The PDK used here is IHP SG13G2 with a modified .lib file: the timing, capacitance and power values were changed, while the .lef, .gds and wire RC files are unchanged. All results below are for the modified .lib, and differ from what the original PDK gives.

==> config.mk <==
export PLATFORM = ihp-sg13g2
export DESIGN_NAME = jk_counter_bank
export DESIGN_NICKNAME = d
export VERILOG_FILES = /design/src/rtl/jk_pkg.sv /design/src/rtl/jk_cell.sv /design/src/rtl/jk_counter_bank.sv
export SDC_FILE = /design/constraint.sdc
export NUM_CORES = 1
export LEC_CHECK = 0
export ABC_AREA = 1
export BUFFER_PORTS_ARGS = -buffer_cell sg13g2_buf_2
export CAP_MARGIN = 20
export CORE_AREA = 20 20 83 86
export CTS_CLUSTER_DIAMETER = 50
export DETAILED_ROUTE_END_ITERATION = 8
export DIE_AREA = 0 0 103 106
export GPL_ROUTABILITY_DRIVEN = 0
export GPL_TIMING_DRIVEN = 1
export HOLD_SLACK_MARGIN = 0.08
export LIB_FILES = /design/modified/sg13g2_stdcell_typ_1p20V_25C.lib
export SYNTH_ARGS = -nofsm -noshare
export SYNTH_HDL_FRONTEND = slang
export SYNTH_SLANG_ARGS = --single-unit
==> constraint.sdc <==
create_clock -name clk -period 0.9 [get_ports clk]
set_input_delay 0.135 -clock clk [delete_from_list [all_inputs] [get_ports clk]]
set_output_delay 0.135 -clock clk [all_outputs]
set_load 0.05 [all_outputs]
==> src/rtl/jk_pkg.sv <==
// Shared mode encoding for the JK counter bank and its cells.
package jk_pkg;

  typedef enum logic [1:0] {
    MODE_JK = 2'b00,
    MODE_UP = 2'b01,
    MODE_DN = 2'b10,
    MODE_LD = 2'b11
  } jk_mode_t;

endpackage

==> src/rtl/jk_cell.sv <==
// Single JK storage bit with enable, synchronous clear and parallel load.
// Load is folded into the JK inputs as j=d, k=~d.
module jk_cell (
  input  logic clk,
  input  logic clr_n,
  input  logic rst_val,
  input  logic en,
  input  logic sclr,
  input  logic load,
  input  logic d,
  input  logic j,
  input  logic k,
  output logic q,
  output logic qbar
);

  logic j_eff;
  logic k_eff;
  logic q_next;

  always_comb begin
    j_eff  = load ? d : j;
    k_eff  = load ? ~d : k;
    q_next = q;
    case ({j_eff, k_eff})
      2'b01:   q_next = 1'b0;
      2'b10:   q_next = 1'b1;
      2'b11:   q_next = ~q;
      default: q_next = q;
    endcase
  end

  // qbar is its own register so it stays glitch-free and equal to ~q
  always_ff @(posedge clk or negedge clr_n) begin
    if (!clr_n) begin
      q    <= rst_val;
      qbar <= ~rst_val;
    end else if (en) begin
      if (sclr) begin
        q    <= 1'b0;
        qbar <= 1'b1;
      end else begin
        q    <= q_next;
        qbar <= ~q_next;
      end
    end
  end

endmodule

==> src/rtl/jk_counter_bank.sv <==
// WIDTH-bit bank of JK cells: per-bit JK, up/down toggle counting, parallel load.
// Define JK_COUNTER_SAT_EN for saturating counts instead of modular wrap.
module jk_counter_bank
  import jk_pkg::*;
#(
  parameter int unsigned      WIDTH   = 4,
  parameter logic [WIDTH-1:0] RST_VAL = '0
) (
  input  logic             clk,
  input  logic             clr_n,
  input  logic             en,
  input  logic             sclr,
  input  logic [1:0]       mode,
  input  logic [WIDTH-1:0] j,
  input  logic [WIDTH-1:0] k,
  input  logic [WIDTH-1:0] d,
  output logic [WIDTH-1:0] q,
  output logic [WIDTH-1:0] qbar,
  output logic             tc,
  output logic             wrapped
);

  jk_mode_t         mode_e;
  logic [WIDTH-1:0] carry;
  logic [WIDTH-1:0] borrow;
  logic [WIDTH-1:0] j_bit;
  logic [WIDTH-1:0] k_bit;
  logic             load;
  logic             at_limit;

  assign mode_e = jk_mode_t'(mode);

  // Toggle enables: bit i flips when all lower bits are 1 (up) or 0 (down)
  always_comb begin
    logic c;
    logic b;
    c = 1'b1;
    b = 1'b1;
    for (int unsigned i = 0; i < WIDTH; i++) begin
      carry[i]  = c;
      borrow[i] = b;
      c = c & q[i];
      b = b & ~q[i];
    end
  end

  always_comb begin
    j_bit    = j;
    k_bit    = k;
    load     = 1'b0;
    at_limit = 1'b0;
    case (mode_e)
      MODE_UP: begin
        j_bit    = carry;
        k_bit    = carry;
        at_limit = &q;
      end
      MODE_DN: begin
        j_bit    = borrow;
        k_bit    = borrow;
        at_limit = ~|q;
      end
      MODE_LD: load = 1'b1;
      default: ;
    endcase
`ifdef JK_COUNTER_SAT_EN
    // Pin the count at its limit instead of wrapping
    if (at_limit) begin
      j_bit = '0;
      k_bit = '0;
    end
`endif
  end

  for (genvar i = 0; i < WIDTH; i++) begin : g_cell
    jk_cell u_cell (
      .clk     (clk),
      .clr_n   (clr_n),
      .rst_val (RST_VAL[i]),
      .en      (en),
      .sclr    (sclr),
      .load    (load),
      .d       (d[i]),
      .j       (j_bit[i]),
      .k       (k_bit[i]),
      .q       (q[i]),
      .qbar    (qbar[i])
    );
  end

  // tc pulses on each limit edge; wrapped is sticky until sclr or reset
  always_ff @(posedge clk or negedge clr_n) begin
    if (!clr_n) begin
      tc      <= 1'b0;
      wrapped <= 1'b0;
    end else begin
      tc <= 1'b0;
      if (en) begin
        if (sclr) begin
          wrapped <= 1'b0;
        end else if (at_limit) begin
          tc      <= 1'b1;
          wrapped <= 1'b1;
        end
      end
    end
  end

endmodule

==> ihp-sg13g2_excerpts/config.mk <==
# From ihp-sg13g2/config.mk (excerpt)
# The design's config.mk overrides what is set with ?=.
export DONT_USE_CELLS += \
sg13g2_lgcp_1 \
sg13g2_sighold \
sg13g2_slgcp_1 \
sg13g2_dfrbp_2
export IO_PLACER_V ?= Metal2
export IO_PLACER_H ?= Metal3
export MIN_ROUTING_LAYER    ?= Metal2
export MAX_ROUTING_LAYER    ?= Metal5
==> ihp-sg13g2_excerpts/tech.lef <==
# From ihp-sg13g2/lef/sg13g2_tech.lef (excerpt)
LAYER Metal1
  TYPE ROUTING ;
  DIRECTION HORIZONTAL ;
  PITCH 0.42 ;
  WIDTH 0.16 ;
END Metal1
LAYER Metal2
  TYPE ROUTING ;
  DIRECTION VERTICAL ;
  PITCH 0.48 ;
  WIDTH 0.20 ;
END Metal2
LAYER Metal3
  TYPE ROUTING ;
  DIRECTION HORIZONTAL ;
  PITCH 0.42 ;
  WIDTH 0.20 ;
END Metal3
LAYER Metal4
  TYPE ROUTING ;
  DIRECTION VERTICAL ;
  PITCH 0.48 ;
  WIDTH 0.20 ;
END Metal4
LAYER Metal5
  TYPE ROUTING ;
  DIRECTION HORIZONTAL ;
  PITCH 0.42 ;
  WIDTH 0.20 ;
END Metal5
# From ihp-sg13g2/lef/sg13g2_stdcell.lef (excerpt)
SITE CoreSite
  CLASS CORE ;
  SIZE 0.48 BY 3.78 ;
END CoreSite
==> ihp-sg13g2_excerpts/setRC.tcl <==
# From ihp-sg13g2/setRC.tcl (excerpt)
# Resistance in kohm and capacitance in pF, per um of wire. Final timing uses extracted values instead.
set_layer_rc -layer Metal2 -resistance 2.53519E-03 -capacitance 1.69121E-04
set_layer_rc -layer Metal3 -resistance 1.54329E-03 -capacitance 1.82832E-04
set_layer_rc -layer Metal4 -resistance 6.31424E-04 -capacitance 1.66454E-04
set_layer_rc -layer Metal5 -resistance 6.84051E-04 -capacitance 8.57431E-05
set_wire_rc -signal -resistance 2.07259E-03 -capacitance 1.73072E-04
set_wire_rc -clock -resistance 2.48603E-03 -capacitance 1.44812E-04
==> ihp-sg13g2_excerpts/modified/cells.lib <==
/* modified .lib (not the original values) */
/* Excerpt of the modified library that the flow read. It holds, for a selection of cell families,
   the type with the most total area after synthesis of the first run. It also covers part of the
   worst setup path after layout of the first run. Some of that path's arcs have their delay table,
   with only the index points near the path's slews and loads. The other tables are samples, cut to
   their first index points. Everything else is left out. */
/* /design/modified/sg13g2_stdcell_typ_1p20V_25C.lib (modified) */
library (sg13g2_stdcell_typ_1p20V_25C) {
  delay_model : table_lookup;
  capacitive_load_unit (1,pf);
  leakage_power_unit : "1pW";
  time_unit : "1ns";
  voltage_unit : "1V";
  nom_voltage : 1.2;
  power_lut_template (POWER_7x7ds1) {
    variable_1 : input_transition_time;
    variable_2 : total_output_net_capacitance;
  }
  lu_table_template (TIMING_DELAY_7x7ds1) {
    variable_1 : input_net_transition;
    variable_2 : total_output_net_capacitance;
  }
  power_lut_template (passive_POWER_7x1ds1) {
    variable_1 : input_transition_time;
  }
  cell (sg13g2_a21oi_2) {
    area : 14.5152;
    cell_leakage_power : 306.788;
    pin (Y) {
      direction : "output";
      function : "!((A1*A2)+B1)";
      max_capacitance : 0.6;
      timing () {
        related_pin : "A1";
        timing_sense : negative_unate;
        timing_type : combinational;
        cell_rise (TIMING_DELAY_7x7ds1) {
          index_1 ("0.0186, 0.0966");
          index_2 ("0.001, 0.0468, 0.078");
          values ( \
            "0.0550691, 0.230291, 0.347013", \
            "0.0868143, 0.272052, 0.389367" \
          );
        }
      }
    }
    pin (A1) {
      direction : "input";
      capacitance : 0.00470856;
    }
    pin (A2) {
      direction : "input";
      capacitance : 0.00492503;
    }
    pin (B1) {
      direction : "input";
      capacitance : 0.00456849;
    }
  }
  cell (sg13g2_and2_1) {
    area : 9.072;
    cell_leakage_power : 151.371;
    pin (X) {
      direction : "output";
      function : "(A*B)";
      max_capacitance : 0.3;
      timing () {
        related_pin : "A";
        timing_sense : positive_unate;
        timing_type : combinational;
        cell_rise (TIMING_DELAY_7x7ds1) {
          index_1 ("0.0186, 0.0966, 0.174");
          index_2 ("0.001, 0.0234, 0.039");
          values ( \
            "0.0563529, 0.11482, 0.151967", \
            "0.0837141, 0.143008, 0.180091", \
            "0.101669, 0.161666, 0.198941" \
          );
        }
      }
    }
    pin (A) {
      direction : "input";
      capacitance : 0.00203405;
    }
    pin (B) {
      direction : "input";
      capacitance : 0.0020289;
    }
  }
  cell (sg13g2_buf_1) {
    area : 7.2576;
    cell_leakage_power : 246.007;
    pin (X) {
      direction : "output";
      function : "A";
      max_capacitance : 0.3;
      timing () {
        related_pin : "A";
        timing_sense : positive_unate;
        timing_type : combinational;
        cell_rise (TIMING_DELAY_7x7ds1) {
          index_1 ("0.0186, 0.0966, 0.174");
          index_2 ("0.001, 0.0234, 0.039");
          values ( \
            "0.0447308, 0.103784, 0.143002", \
            "0.0746769, 0.134305, 0.173588", \
            "0.0934092, 0.153701, 0.192909" \
          );
        }
      }
    }
    pin (A) {
      direction : "input";
      capacitance : 0.00217285;
    }
  }
  cell (sg13g2_dfrbpq_1) {
    area : 48.9888;
    cell_leakage_power : 658.566;
    pin (Q) {
      direction : "output";
      function : "IQ";
      max_capacitance : 0.3;
    }
    pin (CLK) {
      direction : "input";
      capacitance : 0.00191108;
      internal_power () {
        rise_power (passive_POWER_7x1ds1) {
          index_1 ("0.0186, 0.0966");
          values ( \
            "0.0108259, 0.0104473" \
          );
        }
      }
    }
    pin (D) {
      direction : "input";
      capacitance : 0.000979538;
    }
    pin (RESET_B) {
      direction : "input";
      capacitance : 0.0035098;
    }
    ff (IQ,IQN) {
      clear : "RESET_B'";
      clocked_on : "CLK";
      next_state : "D";
    }
  }
  cell (sg13g2_dfrbpq_2) {
    area : 50.8032;
    pin (Q) {
      direction : "output";
      function : "IQ";
      max_capacitance : 0.6;
      timing () {
        related_pin : "CLK";
        timing_sense : non_unate;
        timing_type : rising_edge;
        cell_fall (TIMING_DELAY_7x7ds1) {
          index_1 ("0.0186, 0.0966, 0.174");
          index_2 ("0.001, 0.0468");
          values ( \
            "0.178472, 0.245211", \
            "0.218679, 0.285341", \
            "0.245766, 0.312423" \
          );
        }
      }
    }
    pin (CLK) {
      direction : "input";
      capacitance : 0.00191755;
    }
    pin (D) {
      direction : "input";
      capacitance : 0.000982063;
    }
    pin (RESET_B) {
      direction : "input";
      capacitance : 0.0035402;
    }
    ff (IQ,IQN) {
      clear : "RESET_B'";
      clocked_on : "CLK";
      next_state : "D";
    }
  }
  cell (sg13g2_inv_1) {
    area : 5.4432;
    cell_leakage_power : 148.688;
    pin (Y) {
      direction : "output";
      function : "!(A)";
      max_capacitance : 0.3;
      timing () {
        related_pin : "A";
        timing_sense : negative_unate;
        timing_type : combinational;
        cell_rise (TIMING_DELAY_7x7ds1) {
          index_1 ("0.0186, 0.0966");
          index_2 ("0.001, 0.0234, 0.039");
          values ( \
            "0.0170687, 0.0704644, 0.106354", \
            "0.0330617, 0.105725, 0.143044" \
          );
        }
      }
    }
    pin (A) {
      direction : "input";
      capacitance : 0.00226529;
    }
  }
  cell (sg13g2_nand2_2) {
    area : 10.8864;
    cell_leakage_power : 220.015;
    pin (Y) {
      direction : "output";
      function : "!(A*B)";
      max_capacitance : 0.6;
      internal_power () {
        related_pin : "B";
        rise_power (POWER_7x7ds1) {
          index_1 ("0.0186, 0.0966");
          index_2 ("0.001, 0.0468");
          values ( \
            "0.0036841, 0.00400255", \
            "0.00341526, 0.00374033" \
          );
        }
      }
    }
    pin (A) {
      direction : "input";
      capacitance : 0.00458513;
    }
    pin (B) {
      direction : "input";
      capacitance : 0.00468477;
    }
  }
  cell (sg13g2_nand2b_1) {
    area : 9.072;
    pin (Y) {
      direction : "output";
      function : "!(!A_N*B)";
      max_capacitance : 0.3;
      timing () {
        related_pin : "B";
        timing_sense : negative_unate;
        timing_type : combinational;
        cell_fall (TIMING_DELAY_7x7ds1) {
          index_1 ("0.0186, 0.0966");
          index_2 ("0.001, 0.0234");
          values ( \
            "0.0367197, 0.128531", \
            "0.059334, 0.162927" \
          );
        }
      }
    }
    pin (A_N) {
      direction : "input";
      capacitance : 0.00183859;
    }
    pin (B) {
      direction : "input";
      capacitance : 0.0024808;
    }
  }
  cell (sg13g2_nor2_1) {
    area : 7.2576;
    pin (Y) {
      direction : "output";
      function : "!(A+B)";
      max_capacitance : 0.3;
      timing () {
        related_pin : "B";
        timing_sense : negative_unate;
        timing_type : combinational;
        cell_rise (TIMING_DELAY_7x7ds1) {
          index_1 ("0.0186, 0.0966, 0.174");
          index_2 ("0.001, 0.0234");
          values ( \
            "0.0315449, 0.149417", \
            "0.0519033, 0.180837", \
            "0.0629, 0.21044" \
          );
        }
      }
    }
    pin (A) {
      direction : "input";
      capacitance : 0.0026758;
    }
    pin (B) {
      direction : "input";
      capacitance : 0.00256877;
    }
  }
  cell (sg13g2_nor2_2) {
    area : 10.8864;
    cell_leakage_power : 374.846;
    pin (Y) {
      direction : "output";
      function : "!(A+B)";
      max_capacitance : 0.3;
      internal_power () {
        related_pin : "B";
        rise_power (POWER_7x7ds1) {
          index_1 ("0.0186, 0.0966");
          index_2 ("0.001, 0.0234");
          values ( \
            "0.0042228, 0.00502598", \
            "0.00417482, 0.00446083" \
          );
        }
      }
    }
    pin (A) {
      direction : "input";
      capacitance : 0.00510692;
    }
    pin (B) {
      direction : "input";
      capacitance : 0.0049318;
    }
  }
  cell (sg13g2_o21ai_1) {
    area : 9.072;
    cell_leakage_power : 144.37;
    pin (Y) {
      direction : "output";
      function : "!((A1+A2)*B1)";
      max_capacitance : 0.3;
      timing () {
        related_pin : "A2";
        timing_sense : negative_unate;
        timing_type : combinational;
        cell_rise (TIMING_DELAY_7x7ds1) {
          index_1 ("0.0186, 0.0966");
          index_2 ("0.001, 0.0234");
          values ( \
            "0.0485416, 0.179582", \
            "0.0729548, 0.209153" \
          );
        }
      }
    }
    pin (A1) {
      direction : "input";
      capacitance : 0.00286582;
    }
    pin (A2) {
      direction : "input";
      capacitance : 0.00283951;
    }
    pin (B1) {
      direction : "input";
      capacitance : 0.00272819;
    }
  }
  cell (sg13g2_xnor2_1) {
    area : 14.5152;
    cell_leakage_power : 438.226;
    pin (Y) {
      direction : "output";
      function : "!(A^B)";
      max_capacitance : 0.3;
      timing () {
        related_pin : "A";
        timing_sense : non_unate;
        timing_type : combinational;
        cell_rise (TIMING_DELAY_7x7ds1) {
          index_1 ("0.0186, 0.0966");
          index_2 ("0.001, 0.0234");
          values ( \
            "0.0495005, 0.169638", \
            "0.0745634, 0.198911" \
          );
        }
      }
    }
    pin (A) {
      direction : "input";
      capacitance : 0.00460987;
    }
    pin (B) {
      direction : "input";
      capacitance : 0.00417241;
    }
  }
}
Results with the modified .lib:
* After elaboration in Yosys (flattened, before gate mapping)
Index checks and enable logic that the tools add are counted.
** Word-level totals
- Latch bits :: 0
- Memories kept :: 0
- Bits in registers :: 10
- Bits in writable memories :: 0
- Memory bits (read-only) :: 0
- Bits of input ports :: 18
** Operators by class
- Equal/unequal tests :: 15
- Reduce and logical (&&, ||, !) cells :: 5
- Add/sub/neg operators :: 0
- Order comparisons :: 0
- Mux-type cells :: 29
- Multipliers :: 0
- Bitwise logic cells :: 16
- Shift operators :: 0
- Div/mod/pow operators :: 0
** Operator list (count)
- $mux 1 :: 22
- $eq 2x2->1 const B :: 10
- $pmux 4 s2 :: 2
- $not 1->1 :: 12
- $pmux 1 s3 :: 4
- $eq 2x1->1 const B :: 5
- $and 1x1->1 :: 4
- $reduce_and 4->1 :: 1
- $reduce_or 4->1 :: 1
- $pmux 1 s2 :: 1
- $reduce_and 2->1 :: 1
- $reduce_bool 2->1 :: 1
- $logic_not 1->1 :: 1

* Depth between registers and ports, before layout
Gate-level depths: netlist of the first run.
- Depth in word-level cells :: 9
- Depth in mapped cells :: 10
- Mapped depth without buffers :: 10

* Worst setup path after synthesis of the first run
Ideal clock, no wire load.
- Path type :: register -> register
- From :: reg g_cell[0].u_cell.q
- To :: reg g_cell[3].u_cell.q
- Arrival :: 0.608 ns
- Data required time :: 0.774 ns
- Library setup time :: 0.126 ns
- Stages on the path, launching flop included :: 10
- Slack :: 0.166 ns
- Path buffers :: 0
- Cell sequence :: dfrbpq_1 -> nand2_1 -> nor2_2 -> nand2_2 -> nand2_1 -> nor2_2 -> nor2_2 -> nand2_2 -> nand2_2 -> nand2_2
** On the way
- Cells in the longest elaborated chain, start to end :: 8
- Elaborated cells between the ends (all ways) :: 14
** Ends and longest elaborated chain
- start: declaration :: RTL line jk_cell.sv:13 : output logic q,
- start signal: assignment :: RTL line jk_cell.sv:36 : q <= rst_val;
- start signal: assignment :: RTL line jk_cell.sv:43 : q <= q_next;
- $not 1->1 :: RTL line jk_counter_bank.sv:43 : b = b & ~q[i];
- $and 1x1->1 (2 in a row) :: RTL line jk_counter_bank.sv:43
- $pmux 4 s2 :: RTL line jk_counter_bank.sv:52 : case (mode_e)
- $mux 1, on equally long branches :: RTL line jk_cell.sv:23, jk_cell.sv:22
- $eq 2x2->1 / $eq 2x1->1 (equally long branches) :: RTL line jk_cell.sv:25 : case ({j_eff, k_eff})
- $pmux 1 s3 (*) :: RTL line jk_cell.sv:25
- $mux 1 (*) :: RTL line jk_cell.sv:39 : if (sclr) begin
- end signal: assignment :: RTL line jk_cell.sv:36
- end signal: assignment :: RTL line jk_cell.sv:43
- end: declaration :: RTL line jk_cell.sv:13
Every way passes the cells marked *; elsewhere a longest branch is shown, timed or not.
A chain may end at the register's enable or synchronous reset.

* Worst setup path after layout of the first run
- From :: reg g_cell[0].u_cell.q
- To :: reg wrapped
** On the way
- Cells in the longest elaborated chain, start to end :: 5
- Elaborated cells between the ends (all ways) :: 6
** Ends and longest elaborated chain
- $reduce_or 4->1 :: RTL line jk_counter_bank.sv:61 : at_limit = ~|q;
- $logic_not 1->1 :: RTL line jk_counter_bank.sv:61
- $pmux 1 s2 (*) :: RTL line jk_counter_bank.sv:52
- $reduce_bool 2->1 (no source line) (*)
- $reduce_and 2->1 (no source line) (*)
- end signal: assignment :: RTL line jk_counter_bank.sv:95 : wrapped <= 1'b0;
- end signal: assignment :: RTL line jk_counter_bank.sv:100 : wrapped <= 1'b0;
- end signal: assignment :: RTL line jk_counter_bank.sv:103 : wrapped <= 1'b1;
- end: declaration :: RTL line jk_counter_bank.sv:20 : output logic wrapped
Marked as above.

* The excerpt's cells in the synthesized netlist of the first run
** Cells by type
- dfrbpq_1 :: count 10, area 489.9 um2
- nand2_2 :: count 12, area 130.6 um2
- nor2_2 :: count 6, area 65.3 um2
- inv_1 :: count 11, area 59.9 um2
- buf_1 :: count 8, area 58.1 um2
- nor2_1 :: count 8, area 58.1 um2
- o21ai_1 :: count 6, area 54.4 um2
- nand2b_1 :: count 3, area 27.2 um2
- a21oi_2 :: count 1, area 14.5 um2
- xnor2_1 :: count 1, area 14.5 um2
- and2_1 :: count 1, area 9.1 um2
- other types (9) :: count 34, area 295.7 um2
- total :: count 101, area 1277.3 um2

* Cell delays on the worst setup path of the routed design of the first run
Loads are pin plus wire capacitance. Wire resistance can move a delay away from a plain table lookup.
** Start of the path
- Path type :: register -> register
- Clock arrival at the launching flip-flop :: 0.1309 ns
** Arcs
- dfrbpq_2 :: timing arc CLK->Q, edge in and out rise->fall, wire delay to the input 0.0000 ns, input transition 0.0420 ns, output load 0.0277 pF, arc delay 0.2291 ns
- nor2_2 :: timing arc A->Y, edge in and out fall->rise, wire delay to the input 0.0006 ns, input transition 0.0588 ns, output load 0.0070 pF, arc delay 0.0624 ns
- nand3_1 :: timing arc B->Y, edge in and out rise->fall, wire delay to the input 0.0001 ns, input transition 0.0465 ns, output load 0.0104 pF, arc delay 0.1171 ns
- nor2_1 :: timing arc B->Y, edge in and out fall->rise, wire delay to the input 0.0001 ns, input transition 0.1049 ns, output load 0.0081 pF, arc delay 0.0946 ns
- nor3_1 :: timing arc B->Y, edge in and out rise->fall, wire delay to the input 0.0001 ns, input transition 0.0841 ns, output load 0.0053 pF, arc delay 0.0565 ns
- o21ai_1 :: timing arc A2->Y, edge in and out fall->rise, wire delay to the input 0.0000 ns, input transition 0.0357 ns, output load 0.0040 pF, arc delay 0.0719 ns
- nand2b_1 :: timing arc B->Y, edge in and out rise->fall, wire delay to the input 0.0000 ns, input transition 0.0666 ns, output load 0.0019 pF, arc delay 0.0545 ns
** End of the path
- Arrival :: 0.8180 ns
- Data required time :: 0.9085 ns
- Slack :: 0.0905 ns

Results with the modified .lib:
==> results.sh, run 1 <==
export IMPL_synth_nets=119
export IMPL_synth_yosys_seq_area_share_pct=38.35
export IMPL_finalInstanceArea_mm2=0.001522
export IMPL_path_clk_slew_ns=0.04
export IMPL_area_growth_pct=19.18
export IMPL_drv_fanout=0
export IMPL_gr_total_overflow=0
export IMPL_placed_area_mm2=0.001493
export IMPL_final_max_slew_violation_count=0
export IMPL_avgSynthCellArea_um2=12.65
export IMPL_synth_compound_area_share_pct=6.108
export IMPL_critPathKind="register to register"
export IMPL_nets=147
export IMPL_dieArea_mm2=0.01092
export IMPL_synth_seq_cells=10
export IMPL_fmax_mhz=1235
export IMPL_worstMarginPinSlew_ns=0.1919
export IMPL_routedWlPerCell_um=21.12
export IMPL_hold_path_class="input pin to register"
export IMPL_drtPass1Iterations=2
export IMPL_root_buffer="buf_2"
export IMPL_finalSetupTns_ns=0
export IMPL_clock_latency_ns=0.13
export IMPL_final_min_clock_period_ns=0.8095
export IMPL_synth_common_cells="15 x nand2_1, 12 x nand2_2, 11 x inv_1"
export IMPL_antenna_found_initial=0
export IMPL_start_util_pct=33.85
export IMPL_yosysWarningCount=1
export IMPL_cts_made_buffers=3
export IMPL_port_buffers=27
export IMPL_drc=0
export IMPL_synth_most_common_cell="nand2_1"
export IMPL_finalSetupViolations=0
export IMPL_relSlewSlack_pct=92.34
export IMPL_place_ws_ns=0.05929
export IMPL_cts_tree="built"
export IMPL_grt_use_total_pct=3.661
export IMPL_outcome="completed"
export IMPL_num_rows=16
export IMPL_synth_xor_area_share_pct=1.136
export IMPL_fin_skew_ns=0.003052
export IMPL_cts_htree_levels=1
export IMPL_clock_sinks=10
export IMPL_cp_end_kind="register"
export IMPL_nWellTaps=0
export IMPL_period_share_pct=89.95
export IMPL_cp_start_kind="register"
export IMPL_syn_cell_area_mm2=0.001277
export IMPL_dieHeight_um=106
export IMPL_ios=28
export IMPL_critPathArrivalTime_ns=0.82
export IMPL_cts_buffer_depth=2
export IMPL_yosys_area_top_type="dfrbpq_1"
export IMPL_synthCells=101
export IMPL_synth_area_leaders="dfrbpq_1 38%, nand2_2 10%, nand2_1 8.5%, nor2_2 5.1%, nand3_1 5.0%"
export IMPL_viasPerCell=4.969
export IMPL_peakVddDrop_v=0.003971
export IMPL_grt_pass1_wl_um=4327
export IMPL_yosys_area_share_simple_pct=43.18
export IMPL_drt_iter0_markers=38
export IMPL_grt_max_degree=9
export IMPL_dpl_hpwl_um=2335
export IMPL_layout_setup_ws_ns=0.09047
export IMPL_critPathMaxFanout=7
export IMPL_synth_comb_area_leader="simple AND/OR/NAND/NOR gates"
export IMPL_crit_required_ns=0.91
export IMPL_hold_viol=0
export IMPL_yosys_mux_area_fraction_pct=0
export IMPL_yosys_cell_types_count=20
export IMPL_die_w_um=103
export IMPL_total_power_uw=1087
export IMPL_grt_pass1_vias=688
export IMPL_leakage_uw=0.3318
export IMPL_hold_slack_ns=0.1362
export IMPL_rsz0062_at_grt="no"
export IMPL_diodes=0
export IMPL_p_per_area_mw_per_mm2=713.8
export IMPL_core_area_mm2=0.003774
export IMPL_synth_flop_cell="dfrbpq_1"
export IMPL_synth_top_area_share_pct=38.35
export IMPL_drive_above_1_share_pct=43.31
export IMPL_finalWirelength_um=2682
export IMPL_ant_nets=0
export IMPL_maxCapViolCount=0
export IMPL_n_fill_cell=260
export IMPL_vias=631
[state kept, by name, indices dropped and copies added (netlist names)]
| register | count |
|---|---|
| g_cell.u_cell.q | 4 |
| tc | 1 |
| g_cell.u_cell.qbar | 4 |
| wrapped | 1 |
[critical path: stages, from the launching register on]
cell	delay, ns
dfrbpq_2	0.23
nor2_2	0.06
nand3_1	0.12
nor2_1	0.09
nor3_1	0.06
o21ai_1	0.07
nand2b_1	0.05
[cell usage in the layout (no fill, tap or decap)]
master,n
nand3_1,7
a21oi_1,1
buf_1,4
inv_4,1
nor3_1,4
dfrbpq_2,1
nor2_1,8
nand2_1,15
nand2b_2,2
nand2_2,12
nand2b_1,3
nand4_1,1
dfrbpq_1,9
inv_1,11
o21ai_1,6
and2_1,1
xnor2_1,1
nand3b_1,1
buf_2,30
nor2_2,6
a21oi_2,1
inv_2,2
[cell families (layout without fill, tap and decap cells)]
| group | count (synthesis) | count (layout) |
|---|---|---|
| and+or+nand+nor | 60 | 60 |
| AOI/OAI and AO/OA | 8 | 8 |
| xor gates and xnor gates | 1 | 1 |
| DFF | 10 | 10 |
| buffers and inverters | 22 | 48 |
[final cells by class]
type,instances,area [um2],share of cell area (%)
Timing Repair Buffer,31,274.0,18.00
Multi-Input combinational cell,69,644.1,42.31
Inverter,14,85.28,5.602
Clock buffer,3,27.22,1.788
Sequential cell,10,491.7,32.30
[worst paths after layout]
check / from / endpoint / slack [ns] / cells after the start
worst max-delay path: g_cell[0].u_cell.q / wrapped / 0.09 / 6
max in group asynchronous: clr_n / tc / 0.52 / 2
worst max register to register: g_cell[0].u_cell.q / wrapped / 0.09 / 6
worst min-delay path: en / g_cell[0].u_cell.q / 0.14 / 2
min in group asynchronous: clr_n / g_cell[3].u_cell.qbar / 0.17 / 1
worst min register to register: g_cell[2].u_cell.qbar / g_cell[2].u_cell.qbar / 0.29 / 2
[routing by layer]
metal | global-route usage [%] | wire [um] | vias up
Metal5 | 0 | 0 | -
Metal4 | 0 | 18 | 0
Metal3 | 5.925 | 1222 | 5
Metal2 | 9.195 | 1441 | 261
Metal1 | - | - | 365
[stage by stage]
step / cells / utilization (%)
after floorplan: 101 / -
after global placement: 124 / 39.57
after detailed placement: 124 / 39.57
after CTS: 127 / 40.29
after global routing: 127 / 40.34
final: 127 / 40.34
[power by group]
part           internal (uW)  switching [uW]
clock network           59.8            68.6
logic                    105             180
registers                650            22.6
total                    815             271
[timing repair]
action,4_1_cts,5_1_grt
hold buffers,0,0
gates resized for setup,0,1
setup endpoints to repair,0,5
setup buffers,0,0
(Power assumes the default switching activity.)
==> inputs of run 2 (changes only) <==
Settings changed: CORE_AREA 20 20 83 86 to default, DIE_AREA 0 0 103 106 to default, SYNTH_HIERARCHICAL from default to 1.
Results with the modified .lib:
==> run 2 against run 1 <==
Compared with the run above:
- the flow now stops in 1_2_yosys
==> results.sh, run 2 <==
export IMPL_outcome="did not finish"
export IMPL_stop_stage="1_2_yosys"
export IMPL_stop_error="ERROR: Found 8 problems in 'check -assert'."
export IMPL_yosysCellCount=109
export IMPL_synth_seq_cells=2
export IMPL_yosys_mux_area_fraction_pct=0
export IMPL_synth_yosys_seq_area_share_pct=9.854
export IMPL_synth_comb_area_leader="simple AND/OR/NAND/NOR gates"
export IMPL_synth_flop_cell="dfrbpq_1"
export IMPL_yosysWarningCount=0
export IMPL_yosys_stat_area_um2=994.3
export IMPL_synth_common_cells="23 x inv_1, 20 x nand2_1, 15 x nor2_2"
export IMPL_synth_top_area_share_pct=16.42
export IMPL_synth_xor_area_share_pct=0
export IMPL_yosys_cell_types_count=16
export IMPL_yosys_area_top_type="nor2_2"
export IMPL_synth_compound_area_share_pct=8.029
export IMPL_synth_most_common_cell="inv_1"
export IMPL_synth_area_leaders="nor2_2 16%, nand2_1 15%, inv_1 13%, dfrbpq_1 9.9%, inv_4 9.9%"
export IMPL_yosys_area_share_simple_pct=58.94
run 2: cells by family after synthesis:
family          count (synthesis)
simple gates                   66
other cells                     1
compound gates                  8
buf+inv                        32
flops                           2
